[src/rtl/fetch_ctrl_pkg.sv]
`default_nettype none
// ============================================================================
//  Module      : fetch_ctrl_pkg
//  Description : Shared definitions for the fetch controller: PC-source
//                select width and encodings, FSM state encoding, flush
//                counter width and a redirect-detection helper.
//  Revision    : 1.0 - initial release
// ============================================================================
package fetch_ctrl_pkg;

    localparam int SEL_PC_WIDTH    = 2;
    localparam int FLUSH_CNT_WIDTH = 2;

    localparam logic [SEL_PC_WIDTH-1:0] SEL_PC_PLUS4  = 2'd0;
    localparam logic [SEL_PC_WIDTH-1:0] SEL_PC_BRANCH = 2'd1;
    localparam logic [SEL_PC_WIDTH-1:0] SEL_PC_JUMP   = 2'd2;
    localparam logic [SEL_PC_WIDTH-1:0] SEL_PC_JALR   = 2'd3;

    typedef enum logic [2:0] {
        ST_IDLE  = 3'd0,
        ST_RUN   = 3'd1,
        ST_STALL = 3'd2,
        ST_FLUSH = 3'd3,
        ST_HALT  = 3'd4
    } state_t;

    // A redirect is any taken branch or any non-sequential PC source.
    function automatic logic is_redirect(input logic                    br,
                                         input logic [SEL_PC_WIDTH-1:0] sel);
        return br || (sel != SEL_PC_PLUS4);
    endfunction

endpackage
`default_nettype wire

[src/rtl/fetch_ctrl_if.sv]
`default_nettype none
// ============================================================================
//  Module      : fetch_ctrl_if
//  Description : Datapath <-> fetch controller signal bundle.
//                master = fetch controller (drives c_* / halted),
//                slave  = datapath (drives status and redirect requests).
//                Performance counter signals exist only when
//                FETCH_CTRL_PERF_EN is defined.
//  Revision    : 1.0 - initial release
// ============================================================================
interface fetch_ctrl_if;
    import fetch_ctrl_pkg::*;

    logic                    memory_done;
    logic [SEL_PC_WIDTH-1:0] pc_sel;
    logic                    br_taken;
    logic [31:0]             ir;
    logic [31:0]             next_pc;

    logic                    c_fetch_stall;
    logic [SEL_PC_WIDTH-1:0] c_pc_sel;
    logic                    c_br_taken;
    logic [31:0]             c_next_pc;
    logic                    halted;
`ifdef FETCH_CTRL_PERF_EN
    logic [31:0]             perf_stall_cnt;
    logic [31:0]             perf_redirect_cnt;
`endif

    modport master (
        input  memory_done, pc_sel, br_taken, ir, next_pc,
`ifdef FETCH_CTRL_PERF_EN
        output perf_stall_cnt, perf_redirect_cnt,
`endif
        output c_fetch_stall, c_pc_sel, c_br_taken, c_next_pc, halted
    );

    modport slave (
        output memory_done, pc_sel, br_taken, ir, next_pc,
`ifdef FETCH_CTRL_PERF_EN
        input  perf_stall_cnt, perf_redirect_cnt,
`endif
        input  c_fetch_stall, c_pc_sel, c_br_taken, c_next_pc, halted
    );

endinterface
`default_nettype wire

[src/rtl/fetch_ctrl.sv]
`default_nettype none
// ============================================================================
//  Module      : fetch_ctrl
//  Description : Fetch/PC-update controller. Stalls fetch while memory is
//                busy, queues one pending redirect during a stall, inserts
//                FLUSH_CYCLES flush cycles on a redirect and halts on an
//                illegal instruction. All outputs are registered.
//                Optional macro FETCH_CTRL_PERF_EN adds stall/redirect
//                performance counters.
//  Revision    : 1.0 - initial release
// ============================================================================
module fetch_ctrl
    import fetch_ctrl_pkg::*;
#(
    parameter logic [31:0] ILLEGAL_IR   = 32'h0000_0000,
    parameter int          FLUSH_CYCLES = 1            // legal range 1..3
) (
    input  logic         clk,
    input  logic         rst,
    fetch_ctrl_if.master bus
);

    // Counter is loaded with FLUSH_CYCLES-1 so FLUSH lasts exactly FLUSH_CYCLES cycles.
    localparam logic [FLUSH_CNT_WIDTH-1:0] FLUSH_LOAD = FLUSH_CNT_WIDTH'(FLUSH_CYCLES - 1);

    state_t                     state_q,     state_d;
    logic [FLUSH_CNT_WIDTH-1:0] flush_cnt_q, flush_cnt_d;

    logic                       pend_vld_q,  pend_vld_d;
    logic [SEL_PC_WIDTH-1:0]    pend_sel_q,  pend_sel_d;
    logic                       pend_br_q,   pend_br_d;
    logic [31:0]                pend_pc_q,   pend_pc_d;

    logic                       stall_q,     stall_d;
    logic [SEL_PC_WIDTH-1:0]    sel_q,       sel_d;
    logic                       br_q,        br_d;
    logic [31:0]                npc_q,       npc_d;
    logic                       halted_q,    halted_d;

    logic                       w_redirect;
    logic                       w_illegal;
    logic                       w_take_vld;
    logic [SEL_PC_WIDTH-1:0]    w_take_sel;
    logic                       w_take_br;
    logic [31:0]                w_take_pc;

    assign w_redirect = is_redirect(bus.br_taken, bus.pc_sel);
    assign w_illegal  = (bus.ir == ILLEGAL_IR);

    // Redirect to apply when a stall ends: the held one wins, otherwise a
    // redirect arriving in the very cycle memory completes is used directly.
    assign w_take_vld = pend_vld_q || w_redirect;
    assign w_take_sel = pend_vld_q ? pend_sel_q : bus.pc_sel;
    assign w_take_br  = pend_vld_q ? pend_br_q  : bus.br_taken;
    assign w_take_pc  = pend_vld_q ? pend_pc_q  : bus.next_pc;

    // State, pending redirect, flush counter and registered outputs.
    always_ff @(posedge clk or posedge rst) begin
        if (rst) begin
            state_q     <= ST_IDLE;
            flush_cnt_q <= '0;
            pend_vld_q  <= 1'b0;
            pend_sel_q  <= SEL_PC_PLUS4;
            pend_br_q   <= 1'b0;
            pend_pc_q   <= 32'h0;
            stall_q     <= 1'b1;
            sel_q       <= SEL_PC_PLUS4;
            br_q        <= 1'b0;
            npc_q       <= 32'h0;
            halted_q    <= 1'b0;
        end else begin
            state_q     <= state_d;
            flush_cnt_q <= flush_cnt_d;
            pend_vld_q  <= pend_vld_d;
            pend_sel_q  <= pend_sel_d;
            pend_br_q   <= pend_br_d;
            pend_pc_q   <= pend_pc_d;
            stall_q     <= stall_d;
            sel_q       <= sel_d;
            br_q        <= br_d;
            npc_q       <= npc_d;
            halted_q    <= halted_d;
        end
    end

    // Next-state and next-output decode; outputs follow the state being entered.
    always_comb begin
        state_d     = state_q;
        flush_cnt_d = flush_cnt_q;
        pend_vld_d  = pend_vld_q;
        pend_sel_d  = pend_sel_q;
        pend_br_d   = pend_br_q;
        pend_pc_d   = pend_pc_q;
        stall_d     = stall_q;
        sel_d       = sel_q;
        br_d        = br_q;
        npc_d       = npc_q;
        halted_d    = halted_q;

        case (state_q)
            ST_IDLE: begin
                state_d = ST_RUN;
                stall_d = 1'b0;
                sel_d   = SEL_PC_PLUS4;
                br_d    = 1'b0;
            end

            ST_RUN: begin
                if (w_illegal) begin
                    state_d  = ST_HALT;
                    stall_d  = 1'b1;
                    halted_d = 1'b1;
                    sel_d    = SEL_PC_PLUS4;
                    br_d     = 1'b0;
                    npc_d    = 32'h0;
                end else if (!bus.memory_done) begin
                    state_d = ST_STALL;
                    stall_d = 1'b1;
                    if (w_redirect) begin
                        pend_vld_d = 1'b1;
                        pend_sel_d = bus.pc_sel;
                        pend_br_d  = bus.br_taken;
                        pend_pc_d  = bus.next_pc;
                    end
                end else if (w_redirect) begin
                    state_d     = ST_FLUSH;
                    stall_d     = 1'b1;
                    sel_d       = bus.pc_sel;
                    br_d        = bus.br_taken;
                    npc_d       = bus.next_pc;
                    flush_cnt_d = FLUSH_LOAD;
                end
            end

            ST_STALL: begin
                // First redirect seen during the stall is held; later ones drop.
                if (!pend_vld_q && w_redirect) begin
                    pend_vld_d = 1'b1;
                    pend_sel_d = bus.pc_sel;
                    pend_br_d  = bus.br_taken;
                    pend_pc_d  = bus.next_pc;
                end
                if (bus.memory_done) begin
                    pend_vld_d = 1'b0;
                    if (w_take_vld) begin
                        state_d     = ST_FLUSH;
                        sel_d       = w_take_sel;
                        br_d        = w_take_br;
                        npc_d       = w_take_pc;
                        flush_cnt_d = FLUSH_LOAD;
                    end else begin
                        state_d = ST_RUN;
                        stall_d = 1'b0;
                    end
                end
            end

            ST_FLUSH: begin
                if (flush_cnt_q == '0) begin
                    state_d = ST_RUN;
                    stall_d = 1'b0;
                    sel_d   = SEL_PC_PLUS4;
                    br_d    = 1'b0;
                end else begin
                    flush_cnt_d = flush_cnt_q - 1'b1;
                end
            end

            ST_HALT: begin
                state_d = ST_HALT;
            end

            default: begin
                state_d = ST_IDLE;
                stall_d = 1'b1;
            end
        endcase
    end

    assign bus.c_fetch_stall = stall_q;
    assign bus.c_pc_sel      = sel_q;
    assign bus.c_br_taken    = br_q;
    assign bus.c_next_pc     = npc_q;
    assign bus.halted        = halted_q;

`ifdef FETCH_CTRL_PERF_EN
    logic [31:0] perf_stall_q;
    logic [31:0] perf_redirect_q;

    // Count stalled STALL/FLUSH cycles and every entry into FLUSH; both wrap.
    always_ff @(posedge clk or posedge rst) begin
        if (rst) begin
            perf_stall_q    <= 32'h0;
            perf_redirect_q <= 32'h0;
        end else begin
            if (stall_q && (state_q == ST_STALL || state_q == ST_FLUSH)) begin
                perf_stall_q <= perf_stall_q + 32'd1;
            end
            if (state_d == ST_FLUSH && state_q != ST_FLUSH) begin
                perf_redirect_q <= perf_redirect_q + 32'd1;
            end
        end
    end

    assign bus.perf_stall_cnt    = perf_stall_q;
    assign bus.perf_redirect_cnt = perf_redirect_q;
`endif

endmodule
`default_nettype wire

[src/flat_wrapper.sv]
// flat-port wrapper written by rule: the top's interface ports become plain ports
module fetch_ctrl_flat import fetch_ctrl_pkg::*;
#(
    parameter logic [31:0] ILLEGAL_IR   = 32'h0000_0000,
    parameter int          FLUSH_CYCLES = 1                               
)
  (clk, rst, bus_memory_done, bus_pc_sel, bus_br_taken, bus_ir, bus_next_pc, bus_c_fetch_stall, bus_c_pc_sel, bus_c_br_taken, bus_c_next_pc, bus_halted);
  fetch_ctrl_if bus_i ();
  input  logic clk;
  input  logic rst;
  input wire logic [$bits(bus_i.memory_done)-1:0] bus_memory_done;
  input wire logic [$bits(bus_i.pc_sel)-1:0] bus_pc_sel;
  input wire logic [$bits(bus_i.br_taken)-1:0] bus_br_taken;
  input wire logic [$bits(bus_i.ir)-1:0] bus_ir;
  input wire logic [$bits(bus_i.next_pc)-1:0] bus_next_pc;
  output wire logic [$bits(bus_i.c_fetch_stall)-1:0] bus_c_fetch_stall;
  output wire logic [$bits(bus_i.c_pc_sel)-1:0] bus_c_pc_sel;
  output wire logic [$bits(bus_i.c_br_taken)-1:0] bus_c_br_taken;
  output wire logic [$bits(bus_i.c_next_pc)-1:0] bus_c_next_pc;
  output wire logic [$bits(bus_i.halted)-1:0] bus_halted;
  assign bus_i.memory_done = bus_memory_done;
  assign bus_i.pc_sel = bus_pc_sel;
  assign bus_i.br_taken = bus_br_taken;
  assign bus_i.ir = bus_ir;
  assign bus_i.next_pc = bus_next_pc;
  assign bus_c_fetch_stall = bus_i.c_fetch_stall;
  assign bus_c_pc_sel = bus_i.c_pc_sel;
  assign bus_c_br_taken = bus_i.c_br_taken;
  assign bus_c_next_pc = bus_i.c_next_pc;
  assign bus_halted = bus_i.halted;
  fetch_ctrl #(.ILLEGAL_IR(ILLEGAL_IR), .FLUSH_CYCLES(FLUSH_CYCLES)) u_core (.clk(clk), .rst(rst), .bus(bus_i));
endmodule
[config.mk]
export PLATFORM = asap7
export DESIGN_NAME = fetch_ctrl_flat
export DESIGN_NICKNAME = d
export VERILOG_FILES = /design/src/rtl/fetch_ctrl_pkg.sv /design/src/rtl/fetch_ctrl_if.sv /design/src/rtl/fetch_ctrl.sv /design/src/flat_wrapper.sv
export SDC_FILE = /design/constraint.sdc
export NUM_CORES = 1
export LEC_CHECK = 0
export BUFFER_PORTS_ARGS = -buffer_cell BUFx2_ASAP7_75t_R
export CAP_MARGIN = 20
export CORE_MARGIN = 1.5
export CORE_UTILIZATION = 45
export CORNER = WC
export DETAILED_ROUTE_END_ITERATION = 6
export PLACE_DENSITY = 0.75
export RECOVER_POWER = 25
export SETUP_SLACK_MARGIN = 20.0
export SYNTH_ARGS = -nofsm -noshare
export SYNTH_HDL_FRONTEND = slang
export SYNTH_SLANG_ARGS = --single-unit
[constraint.sdc]
# times in ps, capacitances in fF
create_clock -name clk -period 850 [get_ports clk]
set_clock_uncertainty 20 [all_clocks]
set_input_delay 85 -clock clk [delete_from_list [all_inputs] [get_ports clk]]
set_output_delay 85 -clock clk [all_outputs]
set_load 0.5 [all_outputs]
# --- Word-level counts from Yosys, hierarchy flattened ---
# Cells that the tools add are included.
# Widths: inputs -> output; s select.
word_totals:
  regBits: 78
  in_bits: 70
  elab_cells: 110
op_classes:
  add_sub_neg: 1
  n_eq_ne: 18
  muxes: 60
  bitwise_logic: 1
  n_reduce_logical: 19
ops:
  columns: ["cell", "n"]
  rows:
  - ["$mux 32", 9]
  - ["$pmux 32 s2", 2]
  - ["$mux 2", 17]
  - ["$logic_not 32->1", 1]
  - ["$reduce_and 5->1", 4]
  - ["$mux 1", 19]
  - ["$mux 3", 5]
  - ["$pmux 3 s5", 1]
  - ["$ne 2x2->1 const B", 6]
  - ["$ne 2x1->1 const B", 4]
  - ["$pmux 2 s4", 1]
  - ["$reduce_and 7->1", 1]
  - ["$eq 3x2->1 const B", 2]
  - ["$ne 3x2->1 const B", 2]
  - ["$pmux 2 s3", 1]
  - ["$reduce_and 6->1", 1]
  - ["$pmux 1 s5", 1]
  - ["$ne 4x2->1 const B", 1]
  - ["$pmux 1 s2", 2]
  - ["$pmux 1 s4", 1]
  - ["$pmux 2 s2", 1]
  - ["$reduce_bool 2->1", 2]
  - ["$reduce_bool 4->1", 1]
  - ["$eq 3x1->1 const B", 1]
  - ["12 further kinds", 13]

# --- Depth between registers and ports, before layout ---
# Gate-level depths: netlist of run 1.
logic_depth:
  word_depth: 6
  mapped_depth: 8
  mapped_depth_nobuf: 6

# --- Worst setup path after synthesis of run 1 ---
# Ideal clock, no wire load.
synth_path:
  path_kind: "input to register"
  start: "input bus_ir[13]"
  end: "register u_core.npc_q[0], in the netlist u_core.bus.c_next_pc[0]"
  setup_time_ps: 34.0
  t_arrival_ps: 467.4
  setup_slack_ps: 328.6
  path_stages: 7
  cell_sequence: "OR4x1 > OR5x1 > OR4x1 > BUFx6f > AOI221x1 > BUFx6f > OA21x2"
synth_between:
  elab_chain_len: 3
  elab_cells_between_ends: 6
  cone_classes: "eq/ne: 2; mux: 2; reduce/logical: 2"
synth_rtl:
  columns: ["item", "line", "rtl"]
  rows:
  - ["from (decl)", "flat_wrapper.sv:14", "input wire logic [$bits(bus_i.ir)-1:0] bus_ir;"]
  - ["$logic_not 32->1 (*)", "fetch_ctrl.sv:48", "assign w_illegal = (bus.ir == ILLEGAL_IR);"]
  - ["$ne 3x1->1 (no source line), or another cell as far along", null, null]
  - ["$reduce_and 5->1 (no source line) or $pmux 32 s2 (tied branches)", null, null]
  - ["to (signal assigned)", "fetch_ctrl.sv:81", "npc_q <= npc_d;"]
  - ["to (decl)", "fetch_ctrl.sv:37", "logic [31:0] npc_q, npc_d;"]
# Every way passes the cells marked *; elsewhere a longest branch is shown, timed or not.
# A chain may end at the register's enable or synchronous reset.

# --- Final worst setup path of run 1 ---
layout_path:
  start: "register u_core.state_q[0]"
  end: "register u_core.pend_pc_q[8]"
layout_between:
  elab_chain_len: 3
  elab_cells_between_ends: 9
  cone_classes: "eq/ne: 6; mux: 1; reduce/logical: 2"
layout_rtl:
  columns: ["item", "line", "rtl"]
  rows:
  - ["from (decl)", "fetch_ctrl.sv:26", "state_t state_q, state_d;"]
  - ["from (signal assigned)", "fetch_ctrl.sv:72", "state_q <= state_d;"]
  - ["$eq 3x2->1 or $eq 3x1->1 (tied branches)", "fetch_ctrl.sv:100", "case (state_q)"]
  - ["$ne 2x1->1 (no source line), or another cell as far along", null, null]
  - ["$reduce_and 5->1 (no source line)", null, null]
  - ["to (signal assigned)", "fetch_ctrl.sv:77", "pend_pc_q <= pend_pc_d;"]
  - ["to (decl)", "fetch_ctrl.sv:32", "logic [31:0] pend_pc_q, pend_pc_d;"]
# Several ways; a longest one is shown, not always the timed one.

==> impl_metrics.tcl, run 1 <==
set metrics [dict create \
    rsz0062_at_grt "no" \
    cts_buffers 9 \
    dp_hpwl_um 917 \
    yosysWarningCount 1 \
    period_minus_slack_ps 595 \
    synth_area_leaders "DFFASRHQNx1 48%, OA21x2 12%, AO221x1 7.5%" \
    root_buffer "BUFx4" \
    cp-start-kind "flop" \
    layout_setup_ws_ps 255 \
    p_per_area_mw_per_mm2 1660 \
    end_kind "flop" \
    numPortBuffers 106 \
    critPathRequiredTime_ps 896 \
    fin_nets 693 \
    finish.utilization_pct 56.7 \
    clk_pin_slew_worst_paths_ps 37 \
    dp_slack_ps 204 \
    clk_path_buf_depth 2 \
    drive_gt1_share_pct 38.4 \
    initial_core_util_pct 45.6 \
    grt_max_degree 72 \
    setup_tns_ps 0 \
    seq_area_sq_um 29.6 \
    hold_slack_ps 6.93 \
    cp_max_fo 36 \
    cts_tree "done" \
    routedWlPerCell_um 1.85 \
    viasPerCell 6.49 \
    grt.total_usage_pct 7.48 \
    drtAntennaViolNets 0 \
    drc 0 \
    path_cells "INVx1, AND3x1, AO32x1, OAI21x1, BUFx2, NAND2x1, OA21x2" \
    fmax_mhz 1680 \
    max_cap_violations 1 \
    grt_pass1_wl_um 2080 \
    core_sq_um 136 \
    p_leak_nw 878 \
    synth_common_cells "78 x DFFASRHQNx1, 74 x OA21x2, 46 x INVx1" \
    synthDominantCellAreaShare_pct 47.6 \
    status "finished with violations" \
    area_delta_synth_final_pct 24.3 \
    wl_m2_um 506 \
    ys_ff_latch 78 \
    grt_pass1_vias 4270 \
    worstMarginPinSlew_ps 733 \
    min_period_over_period_pct 69.9 \
    critPathKind "reg2reg" \
    relSlewSlack_pct -129 \
    synth-seq-area-share_pct 47.6 \
    cts.sinks 78 \
    num_io_pins 107 \
    synthCells 426 \
    grt_overflow 0 \
    place_area_sq_um 73.2 \
    crit_slowest_cell "DFFASRHQNx1" \
    syn_area_per_cell_sq_um 0.146 \
    drv_slew 56 \
    dieArea_sq_um 217 \
    cts-htree-levels 3 \
    yosysTopAreaCell "DFFASRHQNx1" \
    drtPass1Iterations 4 \
    violations "capacitance limit, slew limit" \
    wirelength_um 1320 \
    async_flop_share_pct 100 \
    crit_arrival_ps 640 \
    wl_m3_um 598 \
    clock_latency_ps 95 \
    cts_setup_buffers 0 \
    die_x_um 14.7 \
    hold_path.class "in2reg" \
    rows 43 \
    m4_length_um 160 \
    chipHeight_um 14.7 \
    netlist_area_sq_um 62.1 \
    multiInputGateArea_sq_um 27.4 \
    dominantRegCellSynth "DFFASRHQNx1" \
    cp_slowest_stage_delay_ps 136 \
    design_area_sq_um 77.1 \
    setup_viol 0 \
    yosysMostFrequentCell "DFFASRHQNx1" \
    insertedDiodeCount 0 \
    drtIter0Drc 182 \
    synth_cell_types 28 \
    vias 4631 \
    gp_congestion 0.580 \
    peakVddDrop_mv 0.938 \
    hold_viol 0 \
    n_fill_cell 730 \
]
-- through the flow --
step / instances / total power, mW
after floorplan: 503 / 0.0652
after global placement: 669 / 0.0709
after detailed placement: 669 / 0.0710
after CTS: 685 / 0.127
after global routing: 714 / 0.133
final: 714 / 0.128
-- cells in the final DEF (no fill, tap or decap), types with 2 or more instances in the layout --
master	synthesis	routed
AO32x1	6	6
AOI21x1	3	3
AND2x2	5	5
BUFx2	22	141
INVx3	0	2
OR5x1	4	4
INVx1	46	46
TIEHIx1	1	78
AO221x1	32	32
DFFASRHQNx1	78	78
AND3x1	4	4
OR3x1	5	5
NOR2x1	36	36
OA21x2	74	74
BUFx4	0	9
AO21x1	39	39
NAND2x1	44	44
BUFx8	0	2
OR4x1	7	7
-- timing repair --
action	in CTS	in global routing
hold buffers	0	29
hold endpoints to repair	0	29
gates resized for setup	0	0
-- registers in the layout, indices dropped and copies added, names as in the netlist --
signal                    flops
u_core.bus.c_next_pc         32
u_core.pend_vld_q             1
u_core.pend_sel_q             2
u_core.state_q                3
u_core.bus.c_br_taken         1
u_core.bus.c_fetch_stall      1
u_core.pend_br_q              1
u_core.flush_cnt_q            2
u_core.bus.c_pc_sel           2
u_core.bus.halted             1
u_core.pend_pc_q             32
-- path summary, 6_finish.rpt --
path / startpoint / to / slack, ps / cells after the start
min: bus_next_pc[22] / u_core.pend_pc_q[22]$_DFFE_PP0P_ / 7 / 2
max reg2reg: u_core.state_q[0]$_DFFE_PP0P_ / u_core.pend_pc_q[8]$_DFFE_PP0P_ / 255 / 7
max: u_core.state_q[0]$_DFFE_PP0P_ / u_core.pend_pc_q[8]$_DFFE_PP0P_ / 255 / 7
min reg2reg: u_core.flush_cnt_q[1]$_DFFE_PP0P_ / u_core.flush_cnt_q[1]$_DFFE_PP0P_ / 78 / 2
min in group asynchronous: rst / u_core.bus.c_next_pc[17]$_DFFE_PP0P_ / 175 / 2
max in group asynchronous: rst / u_core.pend_pc_q[21]$_DFFE_PP0P_ / 325 / 3
-- worst max-delay path, delay by kind of cell, from the launching register on --
kind	cells	cell delay (ps)
AO/OA/AOI/OAI	3	114
buffers and inverters	2	171
flip-flops	1	136
AND/OR/NAND/NOR	2	121
-- routing by layer --
metal,share of wire (%),vias up,GRT usage (%)
M1,-,1798,-
M2,38,2487,16.5
M3,45,292,13.8
M4,12,54,3.78
M5,4.2,0,2.86
M6,0,0,0
M7,0,-,0
-- area by class of cell --
class / count / share of cell area [%]
multi-input cells: 268 / 35.6
repair buffers: 142 / 13.5
clock buffers: 12 / 1.91
well taps: 86 / 3.25
clock inverters: 4 / 0.435
tie cells: 78 / 4.42
inverters: 46 / 2.61
flip-flops and latches: 78 / 38.3
-- cell families after synthesis --
logic type / after synthesis / share of synthesized area (%)
buffers and inverters: 79 / 8.08
AO/OA/AOI/OAI: 160 / 28.5
flip-flops: 78 / 47.6
other: 1 / 0.0705
AND/OR/NAND/NOR: 108 / 15.7
-- report_power, final --
part / switching, mW / leakage (nW) / internal [mW]
Clock: 0.0302 / 31.0 / 0.0268
Combinational: 0.00658 / 658 / 0.00493
Sequential: 0.000000000000225 / 189 / 0.0588
Total: 0.0368 / 878 / 0.0905
Power figures use the tool's default switching activity.
==> run 2, diff against run 1 <==
==> constraint.sdc (replaced) <==
# times in ps, capacitances in fF
create_clock -name clk -period 600 [get_ports clk]
set_clock_uncertainty 20 [all_clocks]
set_input_delay 60 -clock clk [delete_from_list [all_inputs] [get_ports clk]]
set_output_delay 60 -clock clk [all_outputs]
set_load 0.5 [all_outputs]
==> run 2 against run 1 <==
- largest power group unchanged
- sequential share of layout area shrank 1.1 points
- via count grew 5.9%
- the run ends with slew limit unresolved
- critical path type unchanged
- sequential power increased by 42%
- cell area increased by 2.9%
- total power is 43% higher
==> impl_metrics.tcl, run 2 (synthesis gave the netlist of run 1 again) <==
set metrics [dict create \
    critPathRequiredTime_ps 646 \
    final_cell_mix "168 x BUFx2, 78 x DFFASRHQNx1, 78 x TIEHIx1" \
    wirelength_um 1390 \
    fin_nets 723 \
    insertedDiodeCount 0 \
    dieArea_sq_um 217 \
    violations "slew limit" \
    root_buffer "BUFx4" \
    cts-htree-levels 3 \
    drc 0 \
    routedWlPerCell_um 1.86 \
    critPathKind "reg2reg" \
    setup_viol 0 \
    gp_congestion 0.591 \
    cts_buffers 9 \
    grt_pass1_wl_um 2200 \
    cts.sinks 78 \
    power_mw 0.184 \
    fmax_mhz 1830 \
    relSlewSlack_pct -76.5 \
    cp-start-kind "flop" \
    numPortBuffers 106 \
    design_area_sq_um 79.4 \
    drive_gt1_share_pct 41.2 \
    chipHeight_um 14.7 \
    clk_path_buf_depth 2 \
    placed_cells 672 \
    die_x_um 14.7 \
    p_clk_share_pct 44.1 \
    p_switching_mw 0.0530 \
    rsz0062_at_grt "no" \
    drtIter0Drc 191 \
    drv_slew 43 \
    core_sq_um 136 \
    rrSetupSlack_ps 54 \
    cts_tree "done" \
    area_delta_synth_final_pct 27.9 \
    grt_max_degree 70 \
    viasPerCell 6.59 \
    initial_core_util_pct 45.6 \
    drtPass1Iterations 4 \
    setup_tns_ps 0 \
    drtAntennaViolNets 0 \
    p_leak_nw 912 \
    p_per_area_mw_per_mm2 2310 \
    place_area_sq_um 73.6 \
    fin_cells 744 \
    combPwrFrac_pct 10.5 \
    end_kind "flop" \
    period_minus_slack_ps 546 \
    hold_slack_ps 6.92 \
    power.share.switching_pct 28.8 \
    peakVddDrop_mv 1.36 \
    min_period_over_period_pct 91.0 \
    rows 43 \
    cp_max_fo 32 \
    hold_path.class "in2reg" \
    cts_setup_buffers 0 \
    worstMarginPinSlew_ps 565 \
    clk_pin_slew_worst_paths_ps 37 \
    grt_pass1_vias 4643 \
    grt_overflow 0 \
    ctsResizeCount 0 \
    max_cap_violations 0 \
    grt.total_usage_pct 7.79 \
    status "finished with violations" \
    final_common_cell "BUFx2" \
    p_seq_share_pct 45.4 \
    internal_power_mw 0.130 \
    num_io_pins 107 \
    n_fill_cell 698 \
    dp_hpwl_um 935 \
    clock_latency_ps 95 \
    hold_viol 0 \
    ctsHoldBuffers 37 \
    vias 4905 \
    crit_arrival_ps 591 \
]
[run 2: worst max-delay path, cell delays in order, from the launching register on]
cell,delay (ps)
DFFASRHQNx1,136
INVx1,54
AND3x1,58
AND2x2,44
AO221x2,103
AO221x1,64
OA21x2,33
[run 2: area by class of cell]
| class | count | area, sq um | area share, % |
|---|---|---|---|
| Inverter | 46 | 2.01 | 2.53 |
| Tap cell | 86 | 2.51 | 3.16 |
| Clock inverter | 4 | 0.335 | 0.422 |
| Timing Repair Buffer | 172 | 12.7 | 15.9 |
| Tie cell | 78 | 3.41 | 4.30 |
| Clock buffer | 12 | 1.47 | 1.85 |
| Multi-Input combinational cell | 268 | 27.4 | 34.6 |
| Sequential cell | 78 | 29.6 | 37.2 |
[run 2: power groups by stage]
stage          Combinational (mW)  Clock (mW)  Sequential (mW)
6_report                   0.0192      0.0811           0.0835
2_1_floorplan             0.00569           0           0.0863
4_1_cts                    0.0177      0.0823           0.0833
3_5_place_dp               0.0144           0           0.0860
3_3_place_gp               0.0142           0           0.0860
5_1_grt                    0.0205      0.0861           0.0834
[run 2: final timing paths]
check | from | endpoint | depth (start not counted)
max in group asynchronous | rst | u_core.bus.c_next_pc[4]$_DFFE_PP0P_ | 4
min | bus_next_pc[31] | u_core.pend_pc_q[31]$_DFFE_PP0P_ | 3
min reg2reg | u_core.flush_cnt_q[1]$_DFFE_PP0P_ | u_core.flush_cnt_q[1]$_DFFE_PP0P_ | 2
min in group asynchronous | rst | u_core.bus.c_next_pc[17]$_DFFE_PP0P_ | 3
max | u_core.state_q[1]$_DFFE_PP0P_ | u_core.bus.c_next_pc[28]$_DFFE_PP0P_ | 6
max reg2reg | u_core.state_q[1]$_DFFE_PP0P_ | u_core.bus.c_next_pc[28]$_DFFE_PP0P_ | 6
[run 2: metrics by stage]
step                      util, %  setup WS [ps]
after global placement       54.1           30.4
after floorplan                 -           43.5
final                        58.4           54.2
after detailed placement     54.1           30.5
after global routing         58.4           37.4
after CTS                    57.4           56.1
[run 2: routing by layer]
| metal | track usage (%) | vias to the layer above | share of wire [%] | wire, um |
|---|---|---|---|---|
| M3 | 15.3 | 300 | 48 | 672 |
| M2 | 16.7 | 2698 | 36 | 494 |
| M7 | 0 | - | 0 | 0 |
| M5 | 2.30 | 0 | 3.8 | 53 |
| M6 | 0 | 0 | 0 | 0 |
| M4 | 3.89 | 49 | 12 | 166 |
| M1 | - | 1858 | - | - |
==> run 3, diff against run 2 <==
--- a/config.mk
+++ b/config.mk
@@ -7,6 +7,7 @@
 export LEC_CHECK = 0
 export BUFFER_PORTS_ARGS = -buffer_cell BUFx2_ASAP7_75t_R
 export CAP_MARGIN = 20
+export CORE_ASPECT_RATIO = 0.7
 export CORE_MARGIN = 1.5
 export CORE_UTILIZATION = 45
 export CORNER = WC
==> run 3 against run 2 <==
- the flow still finishes with violations (slew limit)
- global-route usage shrank 0.13 points
- hold slack worse by 1.9 ps
- die area rose by 0.52%
==> impl_metrics.tcl, run 3 (synthesis gave the netlist of run 1 again) <==
set metrics [dict create \
    core_sq_um 132 \
    fmax_mhz 1820 \
    whs_path_depth 3 \
    drtPass1Iterations 5 \
    path_common_cell "OA21x2" \
    power_mw 0.178 \
    n_fill_cell 707 \
    design_area_sq_um 79.1 \
    grt.total_usage_pct 7.66 \
    grt_max_degree 65 \
    dp_hpwl_um 968 \
    hold_path.class "in2reg" \
    critPathRequiredTime_ps 648 \
    final_common_cell "BUFx2" \
    ctsResizeCount 0 \
    routedWlPerCell_um 1.89 \
    hold_slack_ps 4.99 \
    drtAntennaViolNets 0 \
    max_cap_violations 0 \
    cp_max_fo 32 \
    place_area_sq_um 73.2 \
    gp_congestion 0.539 \
    worstMarginPinSlew_ps 538 \
    cts_setup_buffers 0 \
    die_x_um 17.0 \
    num_io_pins 107 \
    grt_pass1_vias 4734 \
    rsz0062_at_grt "no" \
    numPortBuffers 106 \
    setup_viol 0 \
    p_leak_nw 910 \
    rrSetupSlack_ps 52 \
    drv_slew 41 \
    insertedDiodeCount 0 \
    path_delay_family "compound AO/OA/AOI/OAI gates" \
    cp_slowest_stage_delay_ps 113 \
    path_cells "INVx1, AND3x1, OA21x2, AO221x2, AO221x1, OA21x2" \
    path_depth 6 \
    wirelength_um 1380 \
    violations "slew limit" \
    cts_tree "done" \
    grt_overflow 0 \
    relSlewSlack_pct -68.0 \
    rows 35 \
    status "finished with violations" \
    period_minus_slack_ps 548 \
    clk_path_buf_depth 2 \
    grt_pass1_wl_um 2210 \
    fin_nets 725 \
    final_cell_mix "170 x BUFx2, 78 x DFFASRHQNx1, 78 x TIEHIx1" \
    clock_latency_ps 95 \
    drtIter0Drc 165 \
    p_per_area_mw_per_mm2 2250 \
    min_period_over_period_pct 91.4 \
    drc 0 \
    clk_pin_slew_worst_paths_ps 41 \
    peakVddDrop_mv 1.06 \
    drive_gt1_share_pct 41.4 \
    vias 4965 \
    crit_slowest_cell "AO221x2" \
    initial_core_util_pct 47.0 \
    setup_tns_ps 0 \
    viasPerCell 6.80 \
    chipHeight_um 12.8 \
    cts.sinks 78 \
    root_buffer "BUFx4" \
    dieArea_sq_um 219 \
    critPathKind "reg2reg" \
    cts-htree-levels 3 \
    critPathBufInv 1 \
    crit_arrival_ps 596 \
    ctsHoldBuffers 43 \
    cp-start-kind "flop" \
    hold_viol 0 \
    end_kind "flop" \
    reg2reg_depth 6 \
    cts_buffers 9 \
    area_delta_synth_final_pct 27.5 \
]
-- run 3: cell types whose count changed in the layout (fill, tap and decap cells not counted), sizes merged --
cell     delta
CKINVDC     +1
BUF         -1
INV         +2
-- run 3: per-layer routing --
layer	global-route usage [%]	vias up	wire, um
M3	14.1	374	632
M4	2.67	90	160
M1	-	1862	-
M5	3.39	0	97
M2	17.7	2639	492
M7	0	-	0
M6	0	0	0
-- run 3: stage by stage --
step	util (%)	std cells	setup slack, ps
6_report	59.9	730	51.7
5_1_grt	59.9	730	37.4
4_1_cts	59.1	716	62.4
3_5_place_dp	55.4	657	32.1
3_3_place_gp	55.4	657	35.5
2_1_floorplan	-	503	43.5
-- run 3: where the power goes --
part	total (mW)	internal (mW)	switching, mW
Sequential	0.0832	0.0830	0.000000000000335
Combinational	0.0196	0.00884	0.0100
Clock	0.0755	0.0272	0.0483
-- run 3: worst paths after layout --
| path | start | to |
|---|---|---|
| min in group asynchronous | rst | u_core.bus.c_next_pc[20]$_DFFE_PP0P_ |
| min reg2reg | u_core.flush_cnt_q[1]$_DFFE_PP0P_ | u_core.flush_cnt_q[1]$_DFFE_PP0P_ |
| min | bus_next_pc[13] | u_core.pend_pc_q[13]$_DFFE_PP0P_ |
| max reg2reg | u_core.state_q[0]$_DFFE_PP0P_ | u_core.bus.c_next_pc[2]$_DFFE_PP0P_ |
| max | u_core.state_q[0]$_DFFE_PP0P_ | u_core.bus.c_next_pc[2]$_DFFE_PP0P_ |
| max in group asynchronous | rst | u_core.bus.c_next_pc[10]$_DFFE_PP0P_ |
-- run 3: worst min-delay path: stages --
cell	delay, ps
BUFx2	23
BUFx2	29
OA21x2	36
-- run 3: area by class of cell --
type	instances	area, sq um	area share, %
timing repair buffer	174	12.8	16.2
inverter	46	2.01	2.54
tie	78	3.41	4.31
clock inverter	7	0.919	1.16
sequential	78	29.6	37.4
multi-input combinational	268	27.4	34.7
tap	70	2.04	2.58
clock buffer	9	0.919	1.16
